--- src/rtl/out_stream_pkg.sv ---
// out_stream_pkg: shared state encoding and frame-size helpers for the output streamer
package out_stream_pkg;
  typedef enum logic [1:0] {S_IDLE, S_RUN, S_DRAIN, S_DONE} state_t;
  localparam int DEF_AW = 12;
  function automatic logic [31:0] clamp_limit(input int aw);
    return 32'(1) << aw;
  endfunction
  function automatic logic [31:0] frame_total(input logic [15:0] w, input logic [15:0] h, input int aw);
    logic [31:0] p;
    p = 32'(w) * 32'(h);
    return p > clamp_limit(aw) ? clamp_limit(aw) : p;
  endfunction
endpackage

--- src/rtl/sync_fifo_small.sv ---
// sync_fifo_small: tiny byte FIFO with occupancy count and same-cycle push/pop
module sync_fifo_small #(
  parameter int D = 2
) (
  input  logic                 clk_50,
  input  logic                 rst_n,
  input  logic                 push,
  input  logic [7:0]           din,
  input  logic                 pop,
  output logic [7:0]           dout,
  output logic [$clog2(D):0]   count
);
  localparam int PW = $clog2(D);
  logic [7:0] mem [D];
  logic [PW-1:0] rp, wp;
  assign dout = mem[rp];
  always_ff @(posedge clk_50 or negedge rst_n)
    if (!rst_n) begin
      mem <= '{default: '0};
      rp <= '0;
      wp <= '0;
      count <= '0;
    end else begin
      if (push) begin
        mem[wp] <= din;
        wp <= wp + PW'(1);
      end
      if (pop) rp <= rp + PW'(1);
      count <= count + (PW+1)'(push) - (PW+1)'(pop);
    end
endmodule

--- src/rtl/out_frame_streamer.sv ---
// out_frame_streamer: raster-walks the output BRAM and streams pixels with checksum and perf counters
module out_frame_streamer
  import out_stream_pkg::*;
#(
  parameter int AW = DEF_AW,
  parameter int FIFO_D = 2
) (
  input  logic          clk_50,
  input  logic          rst_n,
  input  logic          start,
  input  logic [15:0]   i_out_w,
  input  logic [15:0]   i_out_h,
  output logic [AW-1:0] mem_raddr,
  input  logic [7:0]    mem_rdata,
  output logic          o_valid,
  output logic [7:0]    o_data,
  output logic          o_last,
  input  logic          i_ready,
  output logic          busy,
  output logic          done,
  output logic [31:0]   o_checksum,
  output logic [31:0]   o_pix_count,
  output logic [31:0]   o_stall_cycles
);
  typedef logic [AW:0] cnt_t;
  state_t state;
  cnt_t total, issued;
  logic inflight, hs, rd_en;
  logic [$clog2(FIFO_D):0] fifo_count;
  assign o_valid = fifo_count != '0;
  assign hs = o_valid && i_ready;
  // a pop this cycle frees a slot, so reservation stays full-rate with a ready sink
  assign rd_en = state == S_RUN && issued != total &&
                 32'(fifo_count) + 32'(inflight) - 32'(hs) < 32'(FIFO_D);
  assign mem_raddr = issued[AW-1:0];
  assign o_last = o_valid && o_pix_count == 32'(total) - 32'd1;
  sync_fifo_small #(.D(FIFO_D)) u_fifo (
    .clk_50 (clk_50),
    .rst_n  (rst_n),
    .push   (inflight),
    .din    (mem_rdata),
    .pop    (hs),
    .dout   (o_data),
    .count  (fifo_count)
  );
  always_ff @(posedge clk_50 or negedge rst_n)
    if (!rst_n) begin
      state <= S_IDLE;
      total <= '0;
      issued <= '0;
      inflight <= 1'b0;
      busy <= 1'b0;
      done <= 1'b0;
      o_checksum <= '0;
      o_pix_count <= '0;
      o_stall_cycles <= '0;
    end else begin
      inflight <= rd_en;
      done <= 1'b0;
      if (hs) begin
        o_checksum <= o_checksum + 32'(o_data);
        o_pix_count <= o_pix_count + 32'd1;
      end
      if (o_valid && !i_ready) o_stall_cycles <= o_stall_cycles + 32'd1;
      case (state)
        S_IDLE: if (start) begin
          total <= cnt_t'(frame_total(i_out_w, i_out_h, AW));
          issued <= '0;
          o_checksum <= '0;
          o_pix_count <= '0;
          o_stall_cycles <= '0;
          busy <= 1'b1;
          state <= S_RUN;
        end
        S_RUN: begin
          if (rd_en) issued <= issued + cnt_t'(1);
          if (issued == total) state <= S_DRAIN;
        end
        S_DRAIN: if (o_pix_count + 32'(hs) == 32'(total)) begin
          done <= 1'b1;
          busy <= 1'b0;
          state <= S_DONE;
        end
        S_DONE: state <= S_IDLE;
      endcase
    end
endmodule

--- config.mk ---
export PLATFORM = asap7
export DESIGN_NAME = out_frame_streamer
export DESIGN_NICKNAME = d
export VERILOG_FILES = /design/src/rtl/out_stream_pkg.sv /design/src/rtl/sync_fifo_small.sv /design/src/rtl/out_frame_streamer.sv
export SDC_FILE = /design/constraint.sdc
export NUM_CORES = 1
export LEC_CHECK = 0
export ABC_AREA = 1
export BUFFER_PORTS_ARGS = -buffer_cell BUFx2_ASAP7_75t_R
export CAP_MARGIN = 0
export CORE_MARGIN = 1.5
export CORE_UTILIZATION = 27
export CORNER = BC
export CTS_BUF_LIST = BUFx4_ASAP7_75t_R BUFx8_ASAP7_75t_R
export DETAILED_ROUTE_END_ITERATION = 10
export MAX_ROUTING_LAYER = M5
export PLACE_DENSITY = 0.49
export SLEW_MARGIN = 20
export SYNTH_ARGS = -nofsm -noshare
export SYNTH_HDL_FRONTEND = slang
export SYNTH_HIERARCHICAL = 1
export SYNTH_MINIMUM_KEEP_SIZE = 0
export SYNTH_SLANG_ARGS = --single-unit
--- constraint.sdc ---
# times in ps, capacitances in fF
create_clock -name clk_50 -period 540 [get_ports clk_50]
set_input_delay 0 -clock clk_50 [delete_from_list [all_inputs] [get_ports clk_50]]
set_output_delay 0 -clock clk_50 [all_outputs]
set_load 1 [all_outputs]
==> flow_metrics.py, run 1 <==
metrics = {
    "outcome": {
        "status": "finished clean",
    },
    "final_layout": {
        "layout_common_cells": "INVx1, AND2x2, BUFx3",
        "stdcell_area_um2": 328,
        "final_layout_size_suffix_gt1_share_pct": 37.9,
        "antenna_cells": 0,
        "final_nets": 3122,
        "final_common_cell": "INVx1",
        "area_delta_synth_final_pct": 20.2,
    },
    "setup_path": {
        "max_stage_delay_ps": 48,
        "path_class": "input pin to flip-flop",
        "endpoint_kind": "flip-flop",
        "path_common_cell": "FAx1",
        "cp_max_fo": 11,
        "critPathSlowestCell": "FAx1",
        "worst_ep_required_time_ps": 581,
        "worstPathArrival_ps": 565,
        "startpoint_type": "input pin",
    },
    "clock_tree": {
        "clk_latency_ps": 50,
        "numCtsBuffers": 17,
        "h-tree-depth": 4,
        "cts_sinks": 147,
        "cts.path.max_buffers": 2,
        "cts-root-buf": "BUFx8",
        "cts_tree": "done",
        "clk_pin_slew_ps": 14,
    },
    "placement": {
        "dp_slack_ps": -56.4,
        "placed_cell_area_um2": 312,
        "io_buffers": 163,
        "hpwl_um": 5440,
        "gp_congestion": 0.611,
    },
    "sta": {
        "period_minus_slack_ps": 524,
        "period_share_pct": 97.0,
        "grt_setup_unrepaired": "yes",
        "timing.fmax_mhz": 1910,
        "worstMarginPinSlew_ps": 178,
        "setup_viol": 0,
        "maxSlewHeadroom_pct": 44.3,
        "setup_ws_ps": 16.1,
        "fin_skew_ps": 5.21,
        "hold_slack_ps": 0.556,
        "hold_viol_final": 0,
        "report.final.slew_viol_count": 0,
    },
    "grt": {
        "grt_pass1_wl_um": 10200,
        "grt_max_degree": 82,
        "grt_pass1_vias": 18676,
        "track_usage_pct": 8.31,
        "overflow": 0,
    },
    "routing": {
        "vias": 19687,
        "drt-total-wl_um": 6370,
        "wl_m4_um": 393,
        "drc": 0,
        "wl_m2_um": 2810,
        "drtPass1Iterations": 4,
        "wl_m3_um": 3050,
        "wl_per_cell_um": 2.00,
        "viasPerCell": 6.17,
        "initialDrtViolationCount": 433,
        "antenna_left": 0,
    },
    "power": {
        "total_leakage_power_nw": 221,
        "pwr_density_cell_nw_per_um2": 23300,
        "vdd_drop_max_mv": 13.2,
    },
    "logic_synthesis": {
        "syn-cell-area_um2": 273,
        "synth.yosys.warnings": 33,
        "seq_area_frac_synth_pct": 20.4,
        "async_flop_share_pct": 100,
        "synth.distinct_cells": 42,
        "ys_ff_latch": 147,
        "syn_inst": 2357,
        "synth.avg_cell_area_um2": 0.116,
        "synth_flop_cell": "DFFASRHQNx1",
    },
    "die": {
        "die_h_um": 34.8,
        "dieArea_um2": 1210,
        "ios": 164,
        "die-width_um": 34.8,
        "rows": 117,
        "start_util_pct": 27.2,
        "core-area_um2": 1000,
    },
    "worst_hold_path": {
        "hp-class": "input pin to async pin",
    },
    "run": {
        "maxCapViolations": 0,
    },
}
==> cell families after synthesis <==
| logic type | count (synthesis) | share of synthesized area, % |
|---|---|---|
| simple gates | 901 | 31.3 |
| buf+inv | 633 | 11.3 |
| compound gates | 291 | 11.5 |
| fa+ha+maj | 197 | 14.5 |
| xor+xnor | 186 | 10.9 |
| flops | 147 | 20.4 |
| other cells | 2 | 0.0320 |
==> per-stage QoR <==
stage / setup TNS [ps] / instances / power [mW] / util [%]
5_1_grt: -55.2 / 3193 / 8.02 / 32.7
2_1_floorplan: -304 / 2502 / 5.45 / -
4_1_cts: 0 / 3159 / 7.34 / 31.9
6_report: 0 / 3193 / 7.64 / 32.7
3_5_place_dp: -694 / 3079 / 6.95 / 31.1
3_3_place_gp: -681 / 3079 / 6.94 / 31.1
==> registers in the layout, summed over array words and instances, names as in the netlist <==
register        count
busy                1
done                1
inflight            1
issued             13
o_checksum         32
o_pix_count        32
o_stall_cycles     32
state               2
total              13
u_fifo/count        2
u_fifo/mem         16
u_fifo/rp           1
u_fifo/wp           1
==> synth_stat cells (10+ instances only) <==
cell / number / area, um^2
NOR2x1: 200 / 17.5
NOR3x1: 17 / 2.73
OAI21x1: 57 / 6.65
OA211x2: 11 / 1.28
AOI21x1: 56 / 6.53
NAND3x1: 21 / 3.37
AND2x2: 291 / 25.5
AND4x1: 22 / 2.25
AND5x1: 18 / 2.10
NAND2x1: 177 / 15.5
XOR2x2: 157 / 25.2
OA21x2: 66 / 6.74
OR4x1: 10 / 1.02
INVx1: 545 / 23.8
NAND3x2: 10 / 2.92
AO21x1: 76 / 6.65
FAx1: 190 / 38.8
XNOR2x2: 27 / 4.33
AND3x1: 106 / 9.27
BUFx2: 76 / 5.54
DFFASRHQNx1: 147 / 55.7
==> area by class of cell <==
cell class	instances	area [um^2]
clock buffer	20	3.43
clock inverter	11	0.962
fill	5124	675
inverter	548	24.1
multi-input combinational	1575	189
sequential	147	55.7
tap	293	8.54
tie	147	6.43
timing repair buffer	452	39.8
==> layer usage <==
| layer | up-vias | GRT usage, % | share of wire (%) |
|---|---|---|---|
| M6 | 0 | - | 0 |
| M2 | 11321 | 16.1 | 44 |
| M4 | 69 | 1.42 | 6.2 |
| M7 | - | - | 0 |
| M3 | 690 | 12.5 | 48 |
| M5 | 0 | 1.09 | 1.9 |
| M1 | 7607 | - | - |
==> timing repair <==
item	CTS	global route
gates resized for setup	6	120
setup buffers	2	33
hold buffers	47	0
cloned	0	1
hold endpoints to repair	89	0
endpoints found under the setup margin	6	13
pin swaps	17	120
==> final timing paths <==
| path | start | end | slack (ps) | depth (start not counted) |
|---|---|---|---|---|
| max | i_out_h[1] | total[6]$_DFFE_PN0P_ | 16 | 29 |
| min | rst_n | u_fifo/mem[8]$_DFFE_PN0P_ | 0.6 | 5 |
| max reg2reg | u_fifo/rp$_DFFE_PN0P_ | o_checksum[27]$_DFF_PN0_ | 103 | 15 |
| min reg2reg | busy$_DFFE_PN0P_ | busy$_DFFE_PN0P_ | 38 | 1 |
| max in group asynchronous | rst_n | o_checksum[18]$_DFF_PN0_ | 466 | 5 |
| min in group clk_50 | mem_rdata[6] | u_fifo/mem[6]$_DFFE_PN0P_ | 3 | 5 |
==> power breakdown <==
part	switching, mW	total, mW	internal (mW)	leakage, nW
sequential	0.0823	0.559	0.477	17.1
clock	0.168	0.343	0.175	3.69
combinational	3.35	6.74	3.39	200
==> worst max-delay path: cells and delay by family <==
family / cells / cell delay (ps)
AO/OA/AOI/OAI: 6 / 74
AND/OR/NAND/NOR: 7 / 109
buffers and inverters: 7 / 110
XOR/XNOR: 3 / 81
adder cells (fa/ha/maj): 6 / 183
(Power assumes the default switching activity.)
==> run 2, diff against run 1 <==
- SYNTH_HIERARCHICAL: 1 -> unset
- SYNTH_MINIMUM_KEEP_SIZE: 0 -> unset
==> flow_metrics.py, run 2 <==
metrics = {
    "logic_synthesis": {
        "seq_area_frac_synth_pct": 20.7,
        "yosys-top-cells-area": "DFFASRHQNx1, FAx1, AND2x2",
        "yosysTopAreaCell": "DFFASRHQNx1",
        "yosysMostFrequentCell": "INVx1",
        "synth_xor_area_share_pct": 10.9,
        "syn_inst": 2310,
        "async_flop_share_pct": 100,
        "synth_top_area_share_pct": 20.7,
        "synth.yosys.warnings": 1,
        "synth.distinct_cells": 43,
        "synthSimpleGateAreaFrac_pct": 31.7,
        "synth_commonest_cells": "INVx1, AND2x2, FAx1, NAND2x1, NOR2x1",
        "synth_comb_area_leader": "simple AND/OR/NAND/NOR gates",
        "syn-cell-area_um2": 269,
        "synth_flop_cell": "DFFASRHQNx1",
        "ys_ff_latch": 147,
        "synthAdderAreaFrac_pct": 14.6,
        "synth.avg_cell_area_um2": 0.117,
        "synth_compound_area_share_pct": 10.6,
    },
    "setup_path": {
        "cp_max_fo": 6,
        "path_common_cell": "FAx1",
        "critPathSlowestCell": "FAx1",
        "startpoint_type": "input pin",
        "endpoint_kind": "flip-flop",
        "max_stage_delay_ps": 37,
        "rr_worst_depth": 18,
        "path_class": "input pin to flip-flop",
        "worst_ep_required_time_ps": 573,
        "worstPathArrival_ps": 571,
    },
    "sta": {
        "grt_setup_unrepaired": "yes",
        "setup_ws_ps": 2.78,
        "period_share_pct": 99.5,
        "setup_viol": 0,
        "hold_viol_final": 0,
        "fin_skew_ps": 4.66,
        "period_minus_slack_ps": 537,
        "hold_slack_ps": 6.64,
        "report.final.slew_viol_count": 0,
        "worstMarginPinSlew_ps": 229,
        "timing.fmax_mhz": 1860,
        "maxSlewHeadroom_pct": 28.5,
    },
    "worst_hold_path": {
        "min_delay_path_depth": 5,
        "hp-class": "input pin to flip-flop",
    },
    "clock_tree": {
        "clk_latency_ps": 50,
        "cts-root-buf": "BUFx8",
        "numCtsBuffers": 17,
        "cts_tree": "done",
        "clk_pin_slew_ps": 12,
        "h-tree-depth": 4,
        "cts_sinks": 147,
        "cts.path.max_buffers": 2,
    },
    "die": {
        "start_util_pct": 27.3,
        "die-width_um": 34.6,
        "dieArea_um2": 1200,
        "rows": 116,
        "ios": 164,
        "die_h_um": 34.6,
        "core-area_um2": 988,
    },
    "grt": {
        "grt_max_degree": 75,
        "grt_pass1_vias": 18421,
        "track_usage_pct": 8.44,
        "overflow": 0,
        "grt_pass1_wl_um": 10000,
    },
    "routing": {
        "wl_per_cell_um": 2.03,
        "drc": 0,
        "drtPass1Iterations": 4,
        "antenna_left": 0,
        "drt-total-wl_um": 6400,
        "initialDrtViolationCount": 350,
        "vias": 19496,
        "viasPerCell": 6.19,
    },
    "placement": {
        "hpwl_um": 5440,
        "io_buffers": 163,
        "placed_cell_area_um2": 310,
        "dp_slack_ps": -69.4,
        "gp_congestion": 0.615,
    },
    "final_layout": {
        "final_nets": 3081,
        "utilization_pct": 32.8,
        "area_delta_synth_final_pct": 20.2,
        "final_layout_size_suffix_gt1_share_pct": 39.3,
        "layout_common_cells": "INVx1, AND2x2, BUFx3",
        "final_common_cell": "INVx1",
        "top_regs": "o_checksum: 32 flops, o_pix_count: 32 flops, o_stall_cycles: 32 flops",
        "stdcell_area_um2": 324,
        "antenna_cells": 0,
    },
    "power": {
        "pwr_density_cell_nw_per_um2": 22600,
        "total_leakage_power_nw": 219,
        "vdd_drop_max_mv": 12.1,
    },
    "outcome": {
        "status": "finished clean",
    },
    "run": {
        "maxCapViolations": 0,
    },
}
run 2: cell types whose count changed after synthesis, sizes merged, moves of 4 or more:
cell | before | now
NOR2 | 205 | 160
OA21 | 66 | 80
AOI21 | 56 | 44
NAND2 | 179 | 190
AO21 | 76 | 67
XOR2 | 158 | 149
AND2 | 291 | 297
XNOR2 | 28 | 34
NAND3 | 31 | 36
AO22 | 7 | 3
OA211 | 11 | 7
OAI21 | 57 | 53
run 2: per-layer routing:
layer	GRT usage (%)	up-vias	routed length [um]
M7	-	-	0
M6	-	0	0
M5	0.876	0	87
M4	1.60	63	453
M3	12.9	690	3080
M2	16.1	11295	2780
M1	-	7448	-
run 2: cell families (layout without fill, tap and decap cells):
kind of cell / count (synthesis) / count (layout)
xor+xnor: 183 / 183
other cells: 1 / 147
buf+inv: 634 / 1037
compound gates: 267 / 267
simple gates: 883 / 883
fa+ha+maj: 195 / 195
flops: 147 / 147
run 2: timing repair:
item	CTS	global route
setup buffers	10	21
endpoints found under the setup margin	13	13
hold buffers	47	0
gates cloned	0	0
pin swaps	32	73
resized for setup	16	59
endpoints found under the hold margin	90	0
run 2: cell type report:
cell class / instances / area [um^2]
fill: 4991 / 664
multi-input combinational: 1528 / 184
sequential: 147 / 55.7
timing repair buffer: 457 / 40.0
inverter: 549 / 24.1
tap: 291 / 8.49
tie: 147 / 6.43
clock buffer: 23 / 3.81
clock inverter: 8 / 0.642
run 2: worst paths after layout:
kind / from / slack (ps) / to
setup reg to reg: u_fifo.rp$_DFFE_PN0P_ / 104 / o_checksum[27]$_DFF_PN0_
setup / recovery: i_out_h[4] / 3 / total[7]$_DFFE_PN0P_
min in group asynchronous: rst_n / 8 / u_fifo.mem[3]$_DFFE_PN0P_
hold reg to reg: o_checksum[1]$_DFF_PN0_ / 40 / o_checksum[1]$_DFF_PN0_
hold / removal: mem_rdata[4] / 7 / u_fifo.mem[4]$_DFFE_PN0P_
max in group asynchronous: rst_n / 474 / o_stall_cycles[17]$_DFF_PN0_
run 2: through the flow:
step           TNS [ps]  power, mW  std cells
2_1_floorplan      -738       5.16       2456
3_3_place_gp       -845       6.59       3041
3_5_place_dp       -869       6.59       3041
4_1_cts               0       7.06       3129
5_1_grt            -253       7.67       3150
6_report              0       7.32       3150
run 2: critical path: cells and delay by family:
family	cells	cell delay, ps
compound gates	1	9
xor+xnor	1	28
fa+ha+maj	6	194
buf+inv	11	166
simple gates	13	162
run 2: where the power goes:
group,switching [mW],total (mW),internal [mW]
sequential,0.0912,0.555,0.464
clock,0.163,0.350,0.187
combinational,2.96,6.42,3.46
==> run 3, diff against run 2 <==
- BUFFER_PORTS_ARGS: -buffer_cell BUFx2_ASAP7_75t_R -> unset
- DONT_BUFFER_PORTS: unset -> 1
- PLACE_DENSITY: 0.49 -> 0.47
==> flow_metrics.py, run 3 (synthesized netlist as in run 2, its figures left out) <==
metrics = {
    "outcome": {
        "status": "complete, but fails checks",
        "violations": "negative setup slack",
    },
    "clock_tree": {
        "cts.path.max_buffers": 2,
        "numCtsBuffers": 17,
        "cts_tree": "done",
        "cts_sinks": 147,
        "clk_pin_slew_ps": 12,
        "clk_latency_ps": 50,
        "h-tree-depth": 4,
        "cts-root-buf": "BUFx8",
    },
    "placement": {
        "placed_cell_area_um2": 286,
        "hpwl_um": 5330,
        "dp_slack_ps": -54.0,
        "io_buffers": 0,
        "gp_congestion": 0.642,
        "dp.cells": 2752,
    },
    "sta": {
        "timing.fmax_mhz": 1850,
        "worstMarginPinSlew_ps": 196,
        "setup_viol": 1,
        "report.final.slew_viol_count": 0,
        "setup_ws_ps": -0.516,
        "period_share_pct": 100,
        "maxSlewHeadroom_pct": 38.6,
        "fin_skew_ps": 3.77,
        "grt_setup_unrepaired": "yes",
        "period_minus_slack_ps": 541,
        "hold_viol_final": 0,
    },
    "grt": {
        "grt_pass1_vias": 17629,
        "grt_pass1_wl_um": 9940,
        "overflow": 0,
        "grt_max_degree": 83,
        "track_usage_pct": 8.50,
    },
    "setup_path": {
        "startpoint_type": "input pin",
        "path_class": "input pin to flip-flop",
        "worstPathArrival_ps": 580,
        "endpoint_kind": "flip-flop",
        "worst_ep_required_time_ps": 580,
        "cp_max_fo": 17,
    },
    "routing": {
        "viasPerCell": 6.48,
        "antenna_left": 0,
        "drt-total-wl_um": 6440,
        "drtPass1Iterations": 4,
        "initialDrtViolationCount": 473,
        "wl_m4_um": 679,
        "wl_m3_um": 2970,
        "vias": 18505,
        "wl_per_cell_um": 2.26,
        "drc": 0,
        "wl_m2_um": 2660,
    },
    "power": {
        "seqPwrFrac_pct": 8.3,
        "switching_share_pct": 45.7,
        "p_int_mw": 3.63,
        "total_leakage_power_nw": 194,
        "p_comb_share_pct": 86.5,
        "vdd_drop_max_mv": 10.3,
        "p_sw_mw": 3.06,
        "clkPwrFrac_pct": 5.2,
        "pwr_density_cell_nw_per_um2": 22600,
    },
    "worst_hold_path": {
        "hp-class": "input pin to flip-flop",
    },
    "die": {
        "ios": 164,
        "rows": 116,
        "die_h_um": 34.6,
        "dieArea_um2": 1200,
        "start_util_pct": 27.3,
        "core-area_um2": 988,
        "die-width_um": 34.6,
    },
    "final_layout": {
        "layout_common_cells": "INVx1, AND2x2, FAx1",
        "multiInputGateArea_um2": 183,
        "top_regs": "o_checksum: 32 flops, o_pix_count: 32 flops, o_stall_cycles: 32 flops",
        "final_cell_count_no_fill": 2855,
        "area_delta_synth_final_pct": 10.1,
        "ff_latch_area_um2": 55.7,
        "stdcell_area_um2": 297,
        "final_common_cell": "INVx1",
        "fillCellCount": 4840,
        "antenna_cells": 0,
        "final_nets": 2785,
        "final_layout_size_suffix_gt1_share_pct": 31.9,
    },
    "run": {
        "maxCapViolations": 0,
    },
}
[run 3: changes by cell type in the layout (fill, tap and decap cells not counted), sizes merged]
cell	change
BUF	-296
INV	+1
[run 3: worst max-delay path, stage by stage]
cell and delay (ps):
AND2x2 21, XOR2x2 25, AO32x1 23, FAx1 32, INVx1 13, FAx1 30, INVx1 14, FAx1 31
INVx1 14, FAx1 30, INVx1 15, FAx1 49, XOR2x2 37, NAND2x1 10, OR2x2 18, OAI21x1 12
NAND2x1 10, NAND2x1 14, NAND2x1 8, NAND2x1 11, AND3x1 23, NOR2x1 12, OAI21x1 11, XOR2x2 30
NOR3x2 20, BUFx24 29, NAND3x2 14, OAI21x1 8
[run 3: layout make-up]
| cell class | instances | share of cell area, % |
|---|---|---|
| Tie cell | 147 | 2.17 |
| Sequential cell | 147 | 18.8 |
| Tap cell | 291 | 2.86 |
| Clock buffer | 23 | 1.31 |
| Inverter | 549 | 8.12 |
| Multi-Input combinational cell | 1528 | 61.8 |
| Timing Repair Buffer | 161 | 4.78 |
| Clock inverter | 9 | 0.216 |
[run 3: stage by stage]
step | hold WS, ps | util [%] | power (mW) | TNS [ps]
after floorplan | -16.9 | - | 5.16 | -738
after global placement | -9.04 | 29.0 | 6.17 | -660
after detailed placement | -9.05 | 29.0 | 6.19 | -642
after CTS | 0.0105 | 29.9 | 6.60 | 0
after global routing | 1.17 | 30.0 | 7.00 | -222
final | 3.61 | 30.0 | 6.69 | -0.516
[run 3: timing repair]
item / CTS / global route
hold buffers: 63 / 0
pin swaps: 1 / 15
setup buffers: 0 / 7
hold endpoints to repair: 181 / 0
endpoints found under the setup margin: 1 / 13
cloned: 0 / 1
[run 3: per-layer routing]
metal | part of all wire, % | global-route usage, %
M7 | 0 | -
M3 | 46 | 12.5
M4 | 11 | 2.52
M6 | 0 | -
M2 | 41 | 15.8
M5 | 2.2 | 1.17
[run 3: power by group through the flow]
stage          registers (mW)  clock network (mW)  logic [mW]
2_1_floorplan           0.540                   0        4.62
3_3_place_gp            0.562                   0        5.61
3_5_place_dp            0.563                   0        5.63
4_1_cts                 0.555               0.357        5.68
5_1_grt                 0.561               0.369        6.07
6_report                0.555               0.350        5.78
[run 3: worst paths after layout]
kind / start / end / slack (ps) / cells after the start
min reg2reg: o_checksum[1]$_DFF_PN0_ / o_checksum[1]$_DFF_PN0_ / 39 / 1
max reg2reg: u_fifo.rp$_DFFE_PN0P_ / o_checksum[27]$_DFF_PN0_ / 107 / 18
max in group asynchronous: rst_n / o_pix_count[16]$_DFF_PN0_ / 440 / 6
max: i_out_w[1] / total[6]$_DFFE_PN0P_ / -0.5 / 28
min in group asynchronous: rst_n / o_checksum[18]$_DFF_PN0_ / 14 / 5
min: mem_rdata[5] / u_fifo.mem[13]$_DFFE_PN0P_ / 4 / 5
